==> src/rtl/hazard_ctrl_pkg.sv <==
// Shared types for the decode hazard/forwarding controller.
// In-flight mirror entry layout and forward-select encoding.
package hazard_ctrl_pkg;

    typedef enum logic [1:0] {
        FWD_REG = 2'b00,
        FWD_E   = 2'b01,
        FWD_M   = 2'b10,
        FWD_W   = 2'b11
    } fwd_sel_e;

    typedef struct packed {
        logic       valid;
        logic [4:0] rd;
        logic       w_enable;
        logic       fwd;
    } inflight_t;

    localparam logic [4:0] ZERO_REG = 5'd0;

endpackage

==> src/rtl/hazard_src_resolve.sv <==
// Resolves one Decode source operand against the E/M/W mirror.
// Youngest matching writer wins; non-forwardable E/M matches stall.
module hazard_src_resolve
    import hazard_ctrl_pkg::*;
(
    input  logic [4:0] src,
    input  logic       uses,
    input  inflight_t  ent_e,
    input  inflight_t  ent_m,
    input  inflight_t  ent_w,
    output fwd_sel_e   fwd_sel,
    output logic       stall
);

    logic live;
    logic hit_e;
    logic hit_m;
    logic hit_w;
    logic pick_e;
    logic pick_m;
    logic pick_w;

    assign live  = uses && (src != ZERO_REG);
    assign hit_e = live && ent_e.valid && ent_e.w_enable
                   && (ent_e.rd == src);
    assign hit_m = live && ent_m.valid && ent_m.w_enable
                   && (ent_m.rd == src);
    assign hit_w = live && ent_w.valid && ent_w.w_enable
                   && (ent_w.rd == src);

    // Priority E > M > W flattened into one-hot picks.
    assign pick_e = hit_e;
    assign pick_m = hit_m && !hit_e;
    assign pick_w = hit_w && !hit_e && !hit_m;

    // Select forward source or request a stall for the chosen match.
    always_comb begin
        fwd_sel = FWD_REG;
        stall   = 1'b0;
        unique case (1'b1)
            pick_e: begin
                if (ent_e.fwd) fwd_sel = FWD_E;
                else           stall   = 1'b1;
            end
            pick_m: begin
                if (ent_m.fwd) fwd_sel = FWD_M;
                else           stall   = 1'b1;
            end
            pick_w:  fwd_sel = FWD_W;
            default: ;
        endcase
    end

endmodule

==> src/rtl/hazard_ctrl.sv <==
// Decode-stage hazard controller: stall, forward select, issue.
// Tracks E/M/W writers in a small mirror of the pipeline.
module hazard_ctrl
    import hazard_ctrl_pkg::*;
#(
    parameter int NUM_REGS = 32
) (
    input  logic        clk,
    input  logic        rstd,
    input  logic        D_valid,
    input  logic [4:0]  D_rs1_addr,
    input  logic [4:0]  D_rs2_addr,
    input  logic        D_uses_rs1,
    input  logic        D_uses_rs2,
    input  logic [4:0]  D_rd_addr,
    input  logic        D_w_enable,
    input  logic        D_is_arismetic_logic,
    input  logic        flush,
    output logic        stall,
    output logic [1:0]  DE_rs1_fwd_sel,
    output logic [1:0]  DE_rs2_fwd_sel,
    output logic        issue,
    output logic [31:0] stall_count
);

    inflight_t ent_e;
    inflight_t ent_m;
    inflight_t ent_w;
    fwd_sel_e  sel1;
    fwd_sel_e  sel2;
    logic      stall1;
    logic      stall2;
    logic      use1;
    logic      use2;

    // Registers at or above NUM_REGS do not exist and never match.
    assign use1 = D_uses_rs1 && (int'(D_rs1_addr) < NUM_REGS);
    assign use2 = D_uses_rs2 && (int'(D_rs2_addr) < NUM_REGS);

    hazard_src_resolve u_rs1 (
        .src     (D_rs1_addr),
        .uses    (use1),
        .ent_e   (ent_e),
        .ent_m   (ent_m),
        .ent_w   (ent_w),
        .fwd_sel (sel1),
        .stall   (stall1)
    );

    hazard_src_resolve u_rs2 (
        .src     (D_rs2_addr),
        .uses    (use2),
        .ent_e   (ent_e),
        .ent_m   (ent_m),
        .ent_w   (ent_w),
        .fwd_sel (sel2),
        .stall   (stall2)
    );

    // Reset gating keeps stall low as soon as rstd falls.
    assign stall = rstd && D_valid && !flush && (stall1 || stall2);
    assign issue = D_valid && !stall && !flush;
    assign DE_rs1_fwd_sel = sel1;
    assign DE_rs2_fwd_sel = sel2;

    // Advance the mirror; a flushed E instruction never reaches M.
    always_ff @(posedge clk or negedge rstd) begin
        if (!rstd) begin
            ent_e <= '0;
            ent_m <= '0;
            ent_w <= '0;
        end else begin
            ent_w <= ent_m;
            ent_m <= flush ? '0 : ent_e;
            if (issue) begin
                ent_e.valid    <= 1'b1;
                ent_e.rd       <= D_rd_addr;
                ent_e.w_enable <= D_w_enable;
                ent_e.fwd      <= D_is_arismetic_logic;
            end else begin
                ent_e <= '0;
            end
        end
    end

    // Saturating count of stalled cycles.
    always_ff @(posedge clk or negedge rstd) begin
        if (!rstd) begin
            stall_count <= '0;
        end else if (stall && (stall_count != 32'hFFFF_FFFF)) begin
            stall_count <= stall_count + 32'd1;
        end
    end

endmodule

==> config.mk <==
export PLATFORM = asap7
export DESIGN_NAME = hazard_ctrl
export DESIGN_NICKNAME = d
export VERILOG_FILES = /design/src/rtl/hazard_ctrl_pkg.sv /design/src/rtl/hazard_src_resolve.sv /design/src/rtl/hazard_ctrl.sv
export SDC_FILE = /design/constraint.sdc
export NUM_CORES = 1
export LEC_CHECK = 0
export ABC_AREA = 1
export BUFFER_PORTS_ARGS = -buffer_cell BUFx3_ASAP7_75t_R
export CAP_MARGIN = 15
export CORE_ASPECT_RATIO = 1.4
export CORE_MARGIN = 1
export CORE_UTILIZATION = 50
export CORNER = WC
export DETAILED_ROUTE_END_ITERATION = 7
export PLACE_DENSITY = 0.73
export SYNTH_ARGS = -nofsm -noshare
export SYNTH_HDL_FRONTEND = slang
export SYNTH_SLANG_ARGS = --single-unit
export TNS_END_PERCENT = 100
==> constraint.sdc <==
# times in ps, capacitances in fF
create_clock -name clk -period 880 [get_ports clk]
set_input_delay 264 -clock clk [delete_from_list [all_inputs] [get_ports clk]]
set_output_delay 264 -clock clk [all_outputs]
set_load 0.5 [all_outputs]
==> asap7_excerpts/config.mk <==
# Some lines of asap7/config.mk
# The design's config.mk overrides what is set with ?=.
export DONT_USE_CELLS          = *x1p*_ASAP7* *xp*_ASAP7*
export DONT_USE_CELLS          += SDF* ICG*
export PLACE_DENSITY ?= 0.60
export MIN_ROUTING_LAYER       ?= M2
export MIN_CLK_ROUTING_LAYER   ?= M4
export MAX_ROUTING_LAYER       ?= M7
==> asap7_excerpts/tech.lef <==
# Some lines of asap7/lef/asap7_tech_1x_201209.lef
LAYER M2
  TYPE ROUTING ;
  DIRECTION HORIZONTAL ;
  WIDTH 0.018 ;
  PITCH 0.045 0.036 ;
END M2
LAYER M3
  TYPE ROUTING ;
  DIRECTION VERTICAL ;
  PITCH 0.036 ;
  WIDTH 0.018 ;
END M3
LAYER M4
  TYPE ROUTING ;
  DIRECTION HORIZONTAL ;
  PITCH 0.048 ;
  WIDTH 0.024 ;
END M4
LAYER M5
  TYPE ROUTING ;
  DIRECTION VERTICAL ;
  PITCH 0.048 ;
  WIDTH 0.024 ;
END M5
LAYER M6
  TYPE ROUTING ;
  DIRECTION HORIZONTAL ;
  PITCH 0.064 ;
  WIDTH 0.032 ;
END M6
LAYER M7
  TYPE ROUTING ;
  DIRECTION VERTICAL ;
  PITCH 0.064 ;
  WIDTH 0.032 ;
  TYPE ROUTING ;
  DIRECTION VERTICAL ;
END M7
# Some lines of asap7/lef/asap7sc7p5t_28_R_1x_220121a.lef
SITE asap7sc7p5t
  CLASS CORE ;
  SIZE 0.054 BY 0.270 ;
END asap7sc7p5t
==> asap7_excerpts/setRC.tcl <==
# Some lines of asap7/setRC.tcl
# kohm/um and fF/um, for estimates until the routed wires are extracted.
set_layer_rc -layer M2 -resistance 4.62311E-02 -capacitance 1.84542E-01
set_layer_rc -layer M3 -resistance 3.63251E-02 -capacitance 1.53955E-01
set_layer_rc -layer M4 -resistance 2.03083E-02 -capacitance 1.89434E-01
set_layer_rc -layer M5 -resistance 1.93005E-02 -capacitance 1.71593E-01
set_layer_rc -layer M6 -resistance 1.18619E-02 -capacitance 1.76146E-01
set_layer_rc -layer M7 -resistance 1.25311E-02 -capacitance 1.47030E-01
set_wire_rc -signal -resistance 3.23151E-02 -capacitance 1.73323E-01
set_wire_rc -clock -resistance 5.13971E-02 -capacitance 1.44549E-01
==> asap7_excerpts/cells.lib <==
/* An excerpt, not the whole library; the values are those that the flow read. Cells: for some kinds
   of gate, the type with the most instances after synthesis of run 1. It also covers part of the
   worst setup path after layout of run 1. Delay tables are given for some arcs of that path. All
   files have the units and conditions of the first. Other cells, attributes and tables are omitted.
   */
/* asap7/lib/NLDM/asap7sc7p5t_INVBUF_RVT_SS_nldm_220122.lib.gz */
library (asap7sc7p5t_INVBUF_RVT_SS_nldm_211120) {
  delay_model : table_lookup;
  capacitive_load_unit (1,ff);
  leakage_power_unit : "1pW";
  time_unit : "1ps";
  voltage_unit : "1V";
  nom_temperature : 100;
  nom_voltage : 0.63;
  operating_conditions (PVT_0P63V_100C) {
    process : 1;
    temperature : 100;
    voltage : 0.63;
  }
  lu_table_template (delay_template_7x7_x1) {
    variable_1 : input_net_transition;
    variable_2 : total_output_net_capacitance;
  }
  cell (BUFx3_ASAP7_75t_R) {
    area : 0.08748;
    pin (Y) {
      direction : output;
      function : "A";
      timing () {
        related_pin : "A";
        timing_sense : positive_unate;
        timing_type : combinational;
        cell_fall (delay_template_7x7_x1) {
          index_1 ("5, 10, 20, 40, 80, 160, 320");
          index_2 ("1.44, 2.88, 5.76, 11.52, 23.04, 46.08, 92.16");
          values ( \
            "24.8193, 28.1881, 33.8516, 43.8214, 62.7618, 100.097, 174.548", \
            "26.432, 29.8185, 35.4588, 45.4512, 64.3912, 101.754, 176.216", \
            "30.0864, 33.4763, 39.1304, 49.1311, 68.0859, 105.434, 179.877", \
            "37.0392, 40.4033, 46.0787, 56.0753, 74.8951, 112.239, 186.67", \
            "47.6339, 51.3206, 57.2445, 67.4644, 86.3942, 123.388, 197.774", \
            "61.529, 65.5229, 72.0153, 82.5057, 101.724, 138.992, 212.794", \
            "79.2514, 83.8899, 91.0093, 102.165, 121.673, 158.937, 233.361" \
          );
        }
      }
    }
    pin (A) {
      direction : input;
      capacitance : 0.587707;
    }
  }
  cell (INVx1_ASAP7_75t_R) {
    area : 0.04374;
    leakage_power () {
      value : 707.158;
    }
    pin (Y) {
      direction : output;
      function : "!A";
    }
    pin (A) {
      direction : input;
      capacitance : 0.578766;
    }
  }
}
/* asap7/lib/NLDM/asap7sc7p5t_OA_RVT_SS_nldm_211120.lib.gz */
library (asap7sc7p5t_OA_RVT_SS_nldm_211120) {
  cell (OAI21x1_ASAP7_75t_R) {
    area : 0.11664;
    leakage_power () {
      value : 1909.21;
    }
    pin (Y) {
      direction : output;
      function : "(!A1 * !A2) + (!B)";
    }
    pin (A1) {
      direction : input;
      capacitance : 1.02824;
    }
    pin (A2) {
      direction : input;
      capacitance : 0.874367;
    }
    pin (B) {
      direction : input;
      capacitance : 1.16756;
    }
  }
}
/* asap7/lib/NLDM/asap7sc7p5t_SEQ_RVT_SS_nldm_220123.lib */
library (asap7sc7p5t_SEQ_RVT_SS_nldm_220123) {
  cell (DFFASRHQNx1_ASAP7_75t_R) {
    area : 0.37908;
    leakage_power () {
      value : 4004.39;
    }
    pin (QN) {
      direction : output;
      function : "IQN";
    }
    pin (CLK) {
      direction : input;
      capacitance : 0.433982;
    }
    pin (D) {
      direction : input;
      capacitance : 0.527811;
    }
    pin (RESETN) {
      direction : input;
      capacitance : 0.704025;
    }
    pin (SETN) {
      direction : input;
      capacitance : 1.02641;
    }
    ff (IQN,IQNN) {
      clear : "!SETN";
      clocked_on : "CLK";
      next_state : "!D";
      preset : "!RESETN";
    }
  }
}
/* asap7/lib/NLDM/asap7sc7p5t_SIMPLE_RVT_SS_nldm_211120.lib.gz */
library (asap7sc7p5t_SIMPLE_RVT_SS_nldm_211120) {
  lu_table_template (delay_template_7x7_x1) {
    variable_1 : input_net_transition;
    variable_2 : total_output_net_capacitance;
  }
  cell (AND3x2_ASAP7_75t_R) {
    area : 0.10206;
    pin (Y) {
      direction : output;
      function : "(A * B * C)";
      timing () {
        related_pin : "A";
        timing_sense : positive_unate;
        timing_type : combinational;
        cell_rise (delay_template_7x7_x1) {
          index_1 ("5, 10, 20, 40, 80, 160, 320");
          index_2 ("1.44, 2.88, 5.76, 11.52, 23.04, 46.08, 92.16");
          values ( \
            "39.347, 45.9631, 57.0417, 76.6989, 114.137, 188.136, 335.773", \
            "40.6604, 47.2846, 58.4741, 78.1009, 115.529, 189.483, 337.114", \
            "43.343, 49.9639, 61.0295, 80.6889, 118.134, 192.142, 339.798", \
            "49.6849, 56.2925, 67.3672, 86.9997, 124.438, 198.465, 346.096", \
            "60.5579, 67.3084, 78.4107, 98.093, 135.591, 209.623, 357.276", \
            "76.2499, 83.1626, 94.417, 114.356, 152.178, 226.281, 373.93", \
            "98.7731, 106.328, 118.074, 138.161, 175.937, 250.391, 398.169" \
          );
        }
      }
    }
    pin (A) {
      direction : input;
      capacitance : 0.548068;
    }
    pin (B) {
      direction : input;
      capacitance : 0.509482;
    }
    pin (C) {
      direction : input;
      capacitance : 0.542222;
    }
  }
  cell (NOR2x2_ASAP7_75t_R) {
    area : 0.1458;
    pin (Y) {
      direction : output;
      function : "(!A * !B)";
      timing () {
        related_pin : "B";
        timing_sense : negative_unate;
        timing_type : combinational;
        cell_fall (delay_template_7x7_x1) {
          index_1 ("5, 10, 20, 40, 80, 160, 320");
          index_2 ("1.44, 2.88, 5.76, 11.52, 23.04, 46.08, 92.16");
          values ( \
            "10.3059, 13.9895, 21.1008, 35.1225, 63.0514, 118.84, 230.519", \
            "12.0117, 15.7406, 22.9417, 36.9486, 64.8714, 120.69, 232.24", \
            "15.6109, 19.4243, 26.5561, 40.7421, 68.6444, 124.404, 235.833", \
            "20.764, 25.9905, 34.0992, 48.1849, 76.2921, 132.044, 243.336", \
            "28.0662, 35.3628, 46.5631, 63.4651, 91.5749, 147.092, 258.34", \
            "38.5984, 48.7032, 64.3616, 87.7314, 122.444, 178.716, 288.761", \
            "54.1154, 67.5355, 89.3344, 121.215, 169.709, 239.811, 352.845" \
          );
        }
      }
    }
    pin (A) {
      direction : input;
      capacitance : 1.81013;
    }
    pin (B) {
      direction : input;
      capacitance : 1.92722;
    }
  }
}
### The excerpt's cells in the synthesized netlist of run 1

Cells by type
* OAI21x1: count 76, total area 8.865 um^2
* DFFASRHQNx1: count 55, total area 20.849 um^2
* INVx1: count 45, total area 1.968 um^2
* NOR2x2: count 5, total area 0.729 um^2
* BUFx3: count 3, total area 0.262 um^2
* other types (33): count 210, total area 24.553 um^2
* total: count 394, total area 57.226 um^2

### Cell delays on the worst setup path of the routed design of run 1

Extracted parasitics: loads include the wires, and delays are computed at the effective capacitance, not at the whole load.

* path kind: input port to output port
* input arrival: 264.0 ps

Arcs
* BUFx3: timing arc A to Y, edges fall to fall, input wire delay 0.0 ps, input transition 0.1 ps, fanout 4, load 3.89 fF, arc delay 28.4 ps, output arrival 292.4 ps
* XNOR2x2: timing arc A to Y, edges fall to rise, input wire delay 0.6 ps, input transition 21.2 ps, fanout 1, load 1.02 fF, arc delay 46.1 ps, output arrival 339.1 ps
* NOR2x1: timing arc A to Y, edges rise to fall, input wire delay 0.1 ps, input transition 18.0 ps, fanout 1, load 0.62 fF, arc delay 16.2 ps, output arrival 355.3 ps
* INVx1: timing arc A to Y, edges fall to rise, input wire delay 0.0 ps, input transition 15.2 ps, fanout 1, load 1.97 fF, arc delay 21.6 ps, output arrival 377.0 ps
* NOR2x2: timing arc B to Y, edges rise to fall, input wire delay 0.1 ps, input transition 33.1 ps, fanout 2, load 3.66 fF, arc delay 25.7 ps, output arrival 402.9 ps
* NAND2x1: timing arc B to Y, edges fall to rise, input wire delay 0.2 ps, input transition 30.7 ps, fanout 1, load 1.02 fF, arc delay 22.8 ps, output arrival 425.9 ps
* NOR2x1: timing arc B to Y, edges rise to fall, input wire delay 0.1 ps, input transition 26.0 ps, fanout 2, load 1.53 fF, arc delay 21.6 ps, output arrival 447.6 ps
* OAI21x1: timing arc A2 to Y, edges fall to rise, input wire delay 0.1 ps, input transition 24.3 ps, fanout 2, load 1.66 fF, arc delay 26.0 ps, output arrival 473.7 ps
* INVx1: timing arc A to Y, edges rise to fall, input wire delay 0.0 ps, input transition 37.4 ps, fanout 1, load 1.13 fF, arc delay 20.4 ps, output arrival 494.1 ps
* OAI21x1: timing arc A1 to Y, edges fall to rise, input wire delay 0.1 ps, input transition 20.9 ps, fanout 2, load 1.30 fF, arc delay 23.6 ps, output arrival 517.8 ps
* AND3x2: timing arc A to Y, edges rise to rise, input wire delay 0.1 ps, input transition 31.9 ps, fanout 2, load 2.04 fF, arc delay 49.7 ps, output arrival 567.6 ps
* BUFx3: timing arc A to Y, edges rise to rise, input wire delay 0.5 ps, input transition 28.6 ps, fanout 1, load 0.86 fF, arc delay 28.5 ps, output arrival 596.5 ps

* arrival time: 596.6 ps
* required time: 616.0 ps
* setup slack: 19.4 ps

==> reports/metrics.csv, run 1 <==
stage;metric;value;unit
die;initial_core_util;51.4;%
sta;fmax;1.16;GHz
clocking;htreeDepth;2;
power;p_clk_share;37.4;%
routing;wire_per_inst;1.75;um
sta;fin_hold_ws;76.2;ps
clocking;clock_latency;87;ps
synthesis;ys_types;38;
synthesis;ys_seq_area_share;36.4;%
worst_setup_path;cp-end-kind;primary output;
final_layout;diodes;0;
die;pin_count;61;
place;place_area;66.0;um2
sta;setup_viol;0;
final_layout;syn2layout_area_growth;16.6;%
final_layout;final_cell_mix;76 x OAI21x1, 62 x BUFx3, 55 x DFFASRHQNx1, 55 x TIEHIx1, 45 x INVx1;
place;dp_cells;590;
final_layout;final_area;66.7;um2
clocking;path_clk_slew;45;ps
sta;min_period;861;ps
routing;drt-total-wl;1050;um
routing;route.vias.total;3619;
die;dieArea;162;um2
die;die_y;14.7;um
grt;grt_pass1_vias;3644;
grt;grt_max_degree;42;
clocking;cts_max_path_buffers;2;
place;dp_hpwl;832;um
worst_setup_path;start_kind;primary input;
place;gp_congestion;0.561;
power;powerDensity;1150;mW/mm2
final_layout;final_util;60.0;%
sta;slew-limit-headroom;20.3;%
sta;setup_slack;19.4;ps
grt;track_usage;8.41;%
sta;period_share;97.8;%
worst_setup_path;critPathRequiredTime;616;ps
sta;grt_setup_unrepaired;no;
grt;grt_remaining_overflow;0;
synthesis;synth_area;57.2;um2
routing;drt-initial-drc-count;64;
final_layout;drive_above_1_share;31.8;%
synthesis;ys_seq_elements;55;
synthesis;syn_inst;394;
power;intPower;48.5;uW
clocking;cts.sinks;55;
die;core;111;um2
grt;grt_pass1_wl;1740;um
power;peakVddDrop;0.549;mV
routing;antenna_left;0;
synthesis;yosysWarnings;1;
final_layout;fillCellCount;663;
place;io_buffers;60;
power;seqPwrFrac;45.6;%
power;sw_frac_of_total;35.6;%
place;pre_cts_slack;17.7;ps
power;p_switching;27.3;uW
worst_setup_path;worstPathArrival;597;ps
power;leakage;742;nW
clocking;root_buffer;BUFx4;
sta;setup_tns;0;ps
worst_hold_path;hold_path_class;flop to flop;
final_layout;final_common_cell;OAI21x1;
job;max_cap_viol_count;0;
sta;worst_pin_slew;255;ps
sta;skew;6.73;ps
worst_setup_path;worst-setup-path-type;primary input to primary output;
final_layout;instances_no_fill;598;
routing;firstDrtPassIters;2;
sta;hold_viol;0;
outcome;status;finished, final reports clean;
power;combinationalPowerShare;17.0;%
synthesis;syn_area_per_cell;0.145;um2
worst_setup_path;path_max_fanout;4;
routing;viasPerCell;6.05;
power;p_total;76.5;uW
routing;drc;0;
sta;maxSlewViolCount;0;
die;rows;46;
die;die_w;11.0;um
final_layout;fin_nets;528;
clocking;cts_made_buffers;5;
clocking;cts_tree;done;
[cell usage after synthesis (all sizes together)]
library cell,count,area [um2]
OA21,1,0.102
DFFASRHQN,55,20.8
NOR3,4,0.773
NAND3,13,2.74
OAI22,1,0.146
AO21,3,0.262
AND4,11,1.14
XNOR2,11,1.76
AOI22,3,0.437
OR4,3,0.306
OR5,1,0.117
AOI211,1,0.175
OR3,4,0.350
NOR2,41,3.88
NAND2,33,3.06
AND2,8,0.758
OR2,3,0.292
OAI21,76,8.86
BUF,15,1.92
INV,62,3.00
AND3,10,0.875
XOR2,32,5.13
AOI21,2,0.233
TIEHI,1,0.0437
[worst max-delay path: stages]
cell and delay [ps]:
BUFx3 28, XNOR2x2 46, NOR2x1 16, INVx1 22, NOR2x2 26, NAND2x1 23
NOR2x1 22, OAI21x1 26, INVx1 20, OAI21x1 24, AND3x2 50, BUFx3 28
[layout make-up]
type	instances	area (um2)	share of cell area [%]
repair buffers	65	5.64	8.45
tie cells	55	2.41	3.60
flip-flops and latches	55	20.8	31.2
inverters	62	3.00	4.50
clock buffers	5	0.510	0.765
multi-input cells	261	31.4	47.1
clock inverters	3	0.233	0.349
well taps	92	2.68	4.02
[path summary, 6_finish.rpt]
path                       depth (start not counted)  slack (ps)              end            from
max                                               12          19            issue   D_rs1_addr[0]
max reg2reg                                       10         256  stall_count[24]  stall_count[0]
min                                                1          76         ent_w[1]        ent_m[1]
min reg2reg                                        1          76         ent_w[1]        ent_m[1]
min in group asynchronous                          1         168  stall_count[13]            rstd
max in group asynchronous                          2         560  stall_count[24]            rstd
[sequential cells by signal, summed over array words and instances (netlist names)]
register     flops
ent_e            8
ent_m            8
ent_w            7
stall_count     32
[power by group through the flow]
stage                     clock network, mW  registers [mW]  logic, mW
final                                0.0286          0.0349     0.0130
after CTS                            0.0289          0.0349     0.0130
after floorplan                           0          0.0358    0.00896
after global routing                 0.0307          0.0350     0.0137
after global placement                    0          0.0361     0.0129
after detailed placement                  0          0.0361     0.0129
[timing repair]
action,4_1_cts,5_1_grt
setup buffers,0,0
setup endpoints to repair,0,1
resized for setup,0,1
hold buffers,0,0
[cell families (layout without fill, tap and decap cells)]
| logic type | Yosys count | after routing | share of synthesized area, % |
|---|---|---|---|
| other cells | 1 | 55 | 0.0764 |
| buf+inv | 77 | 135 | 8.61 |
| xor+xnor | 43 | 43 | 12.1 |
| compound gates | 87 | 87 | 17.9 |
| simple gates | 131 | 131 | 25.0 |
| flops | 55 | 55 | 36.4 |
[layer usage]
layer / global-route usage (%) / vias to the layer above / wire length [um]
M2: 16.5 / 2014 / 349
M1: - / 1418 / -
M5: 2.46 / 0 / 35
M3: 19.3 / 156 / 587
M6: 0 / 0 / 0
M7: 0 / - / 0
M4: 2.26 / 31 / 75
Note: power is estimated with default switching activity, not from simulation.
==> run 2, diff against run 1 <==
- BUFFER_PORTS_ARGS: -buffer_cell BUFx3_ASAP7_75t_R -> -buffer_cell BUFx4_ASAP7_75t_R
- SLEW_MARGIN: default -> 20
==> run 2 against run 1 <==
Compared with the run above: sequential share of layout area fell by 1.0 points; clock skew rose by 0.58 ps; sequential power barely moved.
==> reports/metrics.csv, run 2 (synthesis gave the netlist of run 1 again) <==
stage;metric;value;unit
place;io_buffers;60;
sta;period_share;98.6;%
final_layout;syn2layout_area_growth;20.7;%
job;max_cap_viol_count;0;
final_layout;final_area;69.1;um2
final_layout;final_cell_mix;76 x OAI21x1, 62 x BUFx4, 55 x DFFASRHQNx1, 55 x TIEHIx1, 44 x INVx1;
clocking;cts_tree;done;
sta;min_period;868;ps
power;powerDensity;1150;mW/mm2
grt;grt_pass1_vias;3661;
final_layout;fillCellCount;612;
sta;fmax;1.15;GHz
clocking;cts_max_path_buffers;2;
grt;grt_pass1_wl;1720;um
final_layout;final-seq-area;20.8;um2
die;core;111;um2
power;leakage;813;nW
clocking;clock_latency;87;ps
final_layout;multiInputGateArea;31.4;um2
grt;grt_remaining_overflow;0;
sta;worst_pin_slew;179;ps
routing;drt-total-wl;1050;um
routing;route.vias.total;3707;
die;die_w;11.0;um
final_layout;drive_above_1_share;33.6;%
final_layout;largest_reg_flops;32;
clocking;root_buffer;BUFx4;
sta;maxSlewViolCount;0;
worst_setup_path;worst-setup-path-type;primary input to primary output;
sta;grt_setup_unrepaired;yes;
clocking;htreeDepth;2;
worst_setup_path;cp-end-kind;primary output;
grt;track_usage;8.29;%
grt;grt_max_degree;40;
sta;setup_tns;0;ps
worst_setup_path;start_kind;primary input;
clocking;cts.sinks;55;
routing;drt-initial-drc-count;58;
place;dp_hpwl;839;um
worst_setup_path;r2r_setup_slack;200;ps
die;pin_count;61;
place;pre_cts_slack;-1.54;ps
final_layout;diodes;0;
final_layout;largest-register;stall_count;
routing;antenna_left;0;
worst_setup_path;critPathRequiredTime;616;ps
sta;setup_slack;12.3;ps
worst_setup_path;path_max_fanout;4;
final_layout;top_regs;stall_count: 32 flops, ent_e: 8 flops, ent_m: 8 flops;
clocking;cts_made_buffers;5;
sta;fin_hold_ws;77.6;ps
worst_setup_path;rr_worst_depth;12;
final_layout;fin_nets;540;
routing;viasPerCell;6.08;
worst_hold_path;holdPathStages;1;
sta;slew-limit-headroom;44.1;%
sta;hold_viol;0;
routing;drc;0;
outcome;status;finished, final reports clean;
die;rows;46;
sta;setup_viol;0;
die;die_y;14.7;um
power;peakVddDrop;0.653;mV
place;gp_congestion;0.564;
routing;firstDrtPassIters;3;
sta;skew;7.31;ps
place;place_area;67.7;um2
die;dieArea;162;um2
routing;wire_per_inst;1.72;um
clocking;path_clk_slew;43;ps
worst_setup_path;worstPathArrival;604;ps
worst_hold_path;hold_path_class;flop to flop;
final_layout;final_common_cell;OAI21x1;
die;initial_core_util;51.4;%
## run 2: area by class of cell
class                           count  share of cell area [%]
Multi-Input combinational cell    261                    45.5
Sequential cell                    55                    30.2
Timing Repair Buffer               77                    11.3
Inverter                           62                    4.37
Tap cell                           92                    3.88
Tie cell                           55                    3.48
Clock buffer                        7                    1.10
Clock inverter                      1                   0.148
## run 2: where the power goes
group	switching, mW	internal, mW
registers	0.00101	0.0338
clock network	0.0180	0.0125
logic	0.00714	0.00604
total	0.0262	0.0524
## run 2: stage by stage
stage	power [mW]	cells	utilization (%)
after global routing	0.0822	610	62.0
after floorplan	0.0448	448	-
after detailed placement	0.0496	599	60.8
final	0.0794	610	62.0
after CTS	0.0798	608	61.7
after global placement	0.0495	597	60.5
## run 2: repair_timing
| action | in CTS | in global routing |
|---|---|---|
| setup buffers | 1 | 2 |
| hold buffers | 0 | 0 |
| setup endpoints to repair | 1 | 4 |
| pin swaps | 0 | 9 |
| gates resized for setup | 1 | 6 |
## run 2: critical path, cell delays in order
cell	delay, ps
BUFx4	38
OR3x1	50
OAI21x1	35
INVx2	24
NAND2x1	22
NOR2x1	26
OAI21x1	25
INVx1	18
OAI21x1	22
AND3x2	52
BUFx6f	27
## run 2: final timing paths
check	from	endpoint
worst max-delay path	D_rs1_addr[4]	issue
worst min-delay path	ent_m[1]	ent_w[1]
worst max register to register	ent_e[6]	ent_e[1]
worst min register to register	ent_m[1]	ent_w[1]
max in group asynchronous	rstd	stall_count[27]
min in group asynchronous	rstd	stall_count[12]
## run 2: per-layer routing
layer  part of all wire (%)  global-route usage, %  up-vias  wire, um
M7                        0                      0        -         0
M6                        0                      0        0         0
M5                      3.3                   2.59        0        35
M4                      7.6                   2.11       32        80
M3                       55                   18.8      169       580
M2                       34                   16.6     2063       353
M1                        -                      -     1443         -
==> run 3, diff against run 2 <==
- CORE_MARGIN: 1 -> 1.2
==> run 3 against run 2 <==
Compared with the run above: cell count up 0.33%; first-iteration DRC count up 12%; clock-buffer cell count unchanged; largest cell class unchanged; largest power group is now the clock network; critical endpoint is now DE_rs1_fwd_sel[1]; critical path type unchanged; via count up 1.3%.
==> reports/metrics.csv, run 3 (synthesis gave the netlist of run 1 again) <==
stage;metric;value;unit
routing;wl_m3;627;um
sta;period_share;98.9;%
final_layout;multiInputGateArea;31.5;um2
sta;setup_viol;0;
sta;setup_slack;10.0;ps
grt;grt_remaining_overflow;0;
worst_setup_path;start_kind;primary input;
routing;firstDrtPassIters;3;
sta;fin_hold_ws;76.1;ps
grt;grt_pass1_vias;3784;
worst_setup_path;path_buf_inv;3;
power;seqPwrFrac;41.3;%
routing;wl_m4;74;um
final_layout;final-seq-area;20.8;um2
power;p_total;84.6;uW
grt;use_m2;15.0;%
sta;skew;6.00;ps
worst_setup_path;worstPathArrival;606;ps
die;core;111;um2
final_layout;fin_nets;542;
final_layout;fillCellCount;630;
sta;slew-limit-headroom;29.3;%
worst_hold_path;hold_path_class;flop to flop;
sta;fmax;1.15;GHz
grt;grt_use_m3;19.0;%
final_layout;top_regs;stall_count: 32 flops, ent_e: 8 flops, ent_m: 8 flops;
grt;m4_usage;2.03;%
routing;drc;0;
clocking;cts_max_path_buffers;2;
die;pin_count;61;
sta;maxSlewViolCount;0;
clocking;path_clk_slew;46;ps
clocking;cts_tree;done;
worst_setup_path;cp_top_family;simple AND/OR/NAND/NOR gates;
place;pre_cts_slack;-2.01;ps
power;leakage;824;nW
clocking;cts.sinks;55;
clocking;clock_latency;87;ps
final_layout;syn2layout_area_growth;21.7;%
routing;route.vias.total;3754;
final_layout;largest-register;stall_count;
grt;grt_pass1_wl;1800;um
outcome;status;finished, final reports clean;
worst_setup_path;slowest_delay;85;ps
final_layout;drive_above_1_share;34.0;%
routing;drt-total-wl;1090;um
routing;drt-initial-drc-count;65;
sta;hold_viol;0;
worst_setup_path;reg2reg_from;ent_e[6];
clocking;cts_made_buffers;5;
routing;wire_per_inst;1.77;um
worst_setup_path;path_max_fanout;4;
power;powerDensity;1210;mW/mm2
worst_setup_path;cp_slowest_cell;OR5x1;
final_layout;largest_reg_flops;32;
power;p_switching;27.4;uW
job;max_cap_viol_count;0;
final_layout;diodes;0;
grt;grt_max_degree;37;
die;die_w;11.4;um
worst_setup_path;worst-setup-path-type;primary input to primary output;
clocking;htreeDepth;2;
worst_setup_path;cp-end-kind;primary output;
sta;min_period;870;ps
power;intPower;56.3;uW
place;dp_hpwl;874;um
final_layout;final_cell_mix;76 x OAI21x1, 62 x BUFx4, 55 x DFFASRHQNx1, 55 x TIEHIx1, 44 x INVx1;
worst_setup_path;critical_path.startpoint;D_rs1_addr[0];
worst_hold_path;hold_start;ent_m[1];
routing;antenna_left;0;
routing;viasPerCell;6.13;
grt;track_usage;7.98;%
die;dieArea;172;um2
power;p_clk_share;41.9;%
place;io_buffers;60;
die;die_y;15.1;um
place;gp_congestion;0.568;
worst_setup_path;worstPathCellList;BUFx4, XNOR2x2, NOR2x1, INVx2, NOR2x2, NAND2x1, NOR2x1, OR5x1, OAI21x1, BUFx4;
worst_setup_path;critPathRequiredTime;616;ps
clocking;root_buffer;BUFx4;
routing;wl_m2;353;um
power;combinationalPowerShare;16.8;%
die;initial_core_util;51.4;%
final_layout;final_common_cell;OAI21x1;
final_layout;final_util;62.5;%
grt;top_usage_layer;M3;
power;sw_frac_of_total;32.4;%
sta;worst_pin_slew;226;ps
die;rows;46;
power;peakVddDrop;0.720;mV
[run 3: changes by cell type in the layout (fill, tap and decap cells not counted), sizes merged]
cell and delta:
BUF +2
[run 3: path summary, 6_finish.rpt]
kind | to | slack, ps | depth (start not counted)
worst max-delay path | DE_rs1_fwd_sel[1] | 10 | 10
worst min-delay path | ent_w[1] | 76 | 1
worst max register to register | ent_e[1] | 193 | 12
worst min register to register | ent_w[1] | 76 | 1
max in group asynchronous | ent_m[0] | 536 | 3
min in group asynchronous | stall_count[12] | 180 | 1
[run 3: worst register-to-register path: cells and delay by family, from the launching register on]
kind,cells,stage delay (ps)
simple gates,6,217
buf+inv,4,279
compound gates,2,47
flops,1,118
[run 3: layout make-up]
| type | count | area share, % |
|---|---|---|
| multi-input cells | 261 | 45.2 |
| flip-flops and latches | 55 | 29.9 |
| repair buffers | 79 | 11.7 |
| inverters | 62 | 4.34 |
| well taps | 92 | 3.85 |
| tie cells | 55 | 3.46 |
| clock buffers | 7 | 1.32 |
| clock inverters | 1 | 0.168 |
[run 3: what timing repair did]
item,in CTS,in global routing
setup buffers,1,2
pin swaps,0,14
gates resized for setup,1,10
setup endpoints to repair,1,2
hold buffers,0,0
[run 3: per-stage QoR]
stage	setup TNS, ps	area [um2]	instances
final	0	69.6	612
after global placement	-0.827	67.4	597
after global routing	-0.0447	69.6	612
after floorplan	0	59.6	448
after detailed placement	-2.01	67.7	599
after CTS	0	68.8	608
[run 3: layer usage]
layer  share of wire (%)  vias up
M3                    58      162
M1                     -     1447
M2                    33     2114
M5                   2.8        0
M6                     0        0
M7                     0        -
M4                   6.8       31
[run 3: power groups by stage]
stage          clock network (mW)  logic (mW)  registers, mW
2_1_floorplan                   0     0.00896         0.0358
3_3_place_gp                    0      0.0134         0.0361
3_5_place_dp                    0      0.0135         0.0361
4_1_cts                    0.0360      0.0137         0.0349
5_1_grt                    0.0375      0.0150         0.0350
6_report                   0.0354      0.0142         0.0349
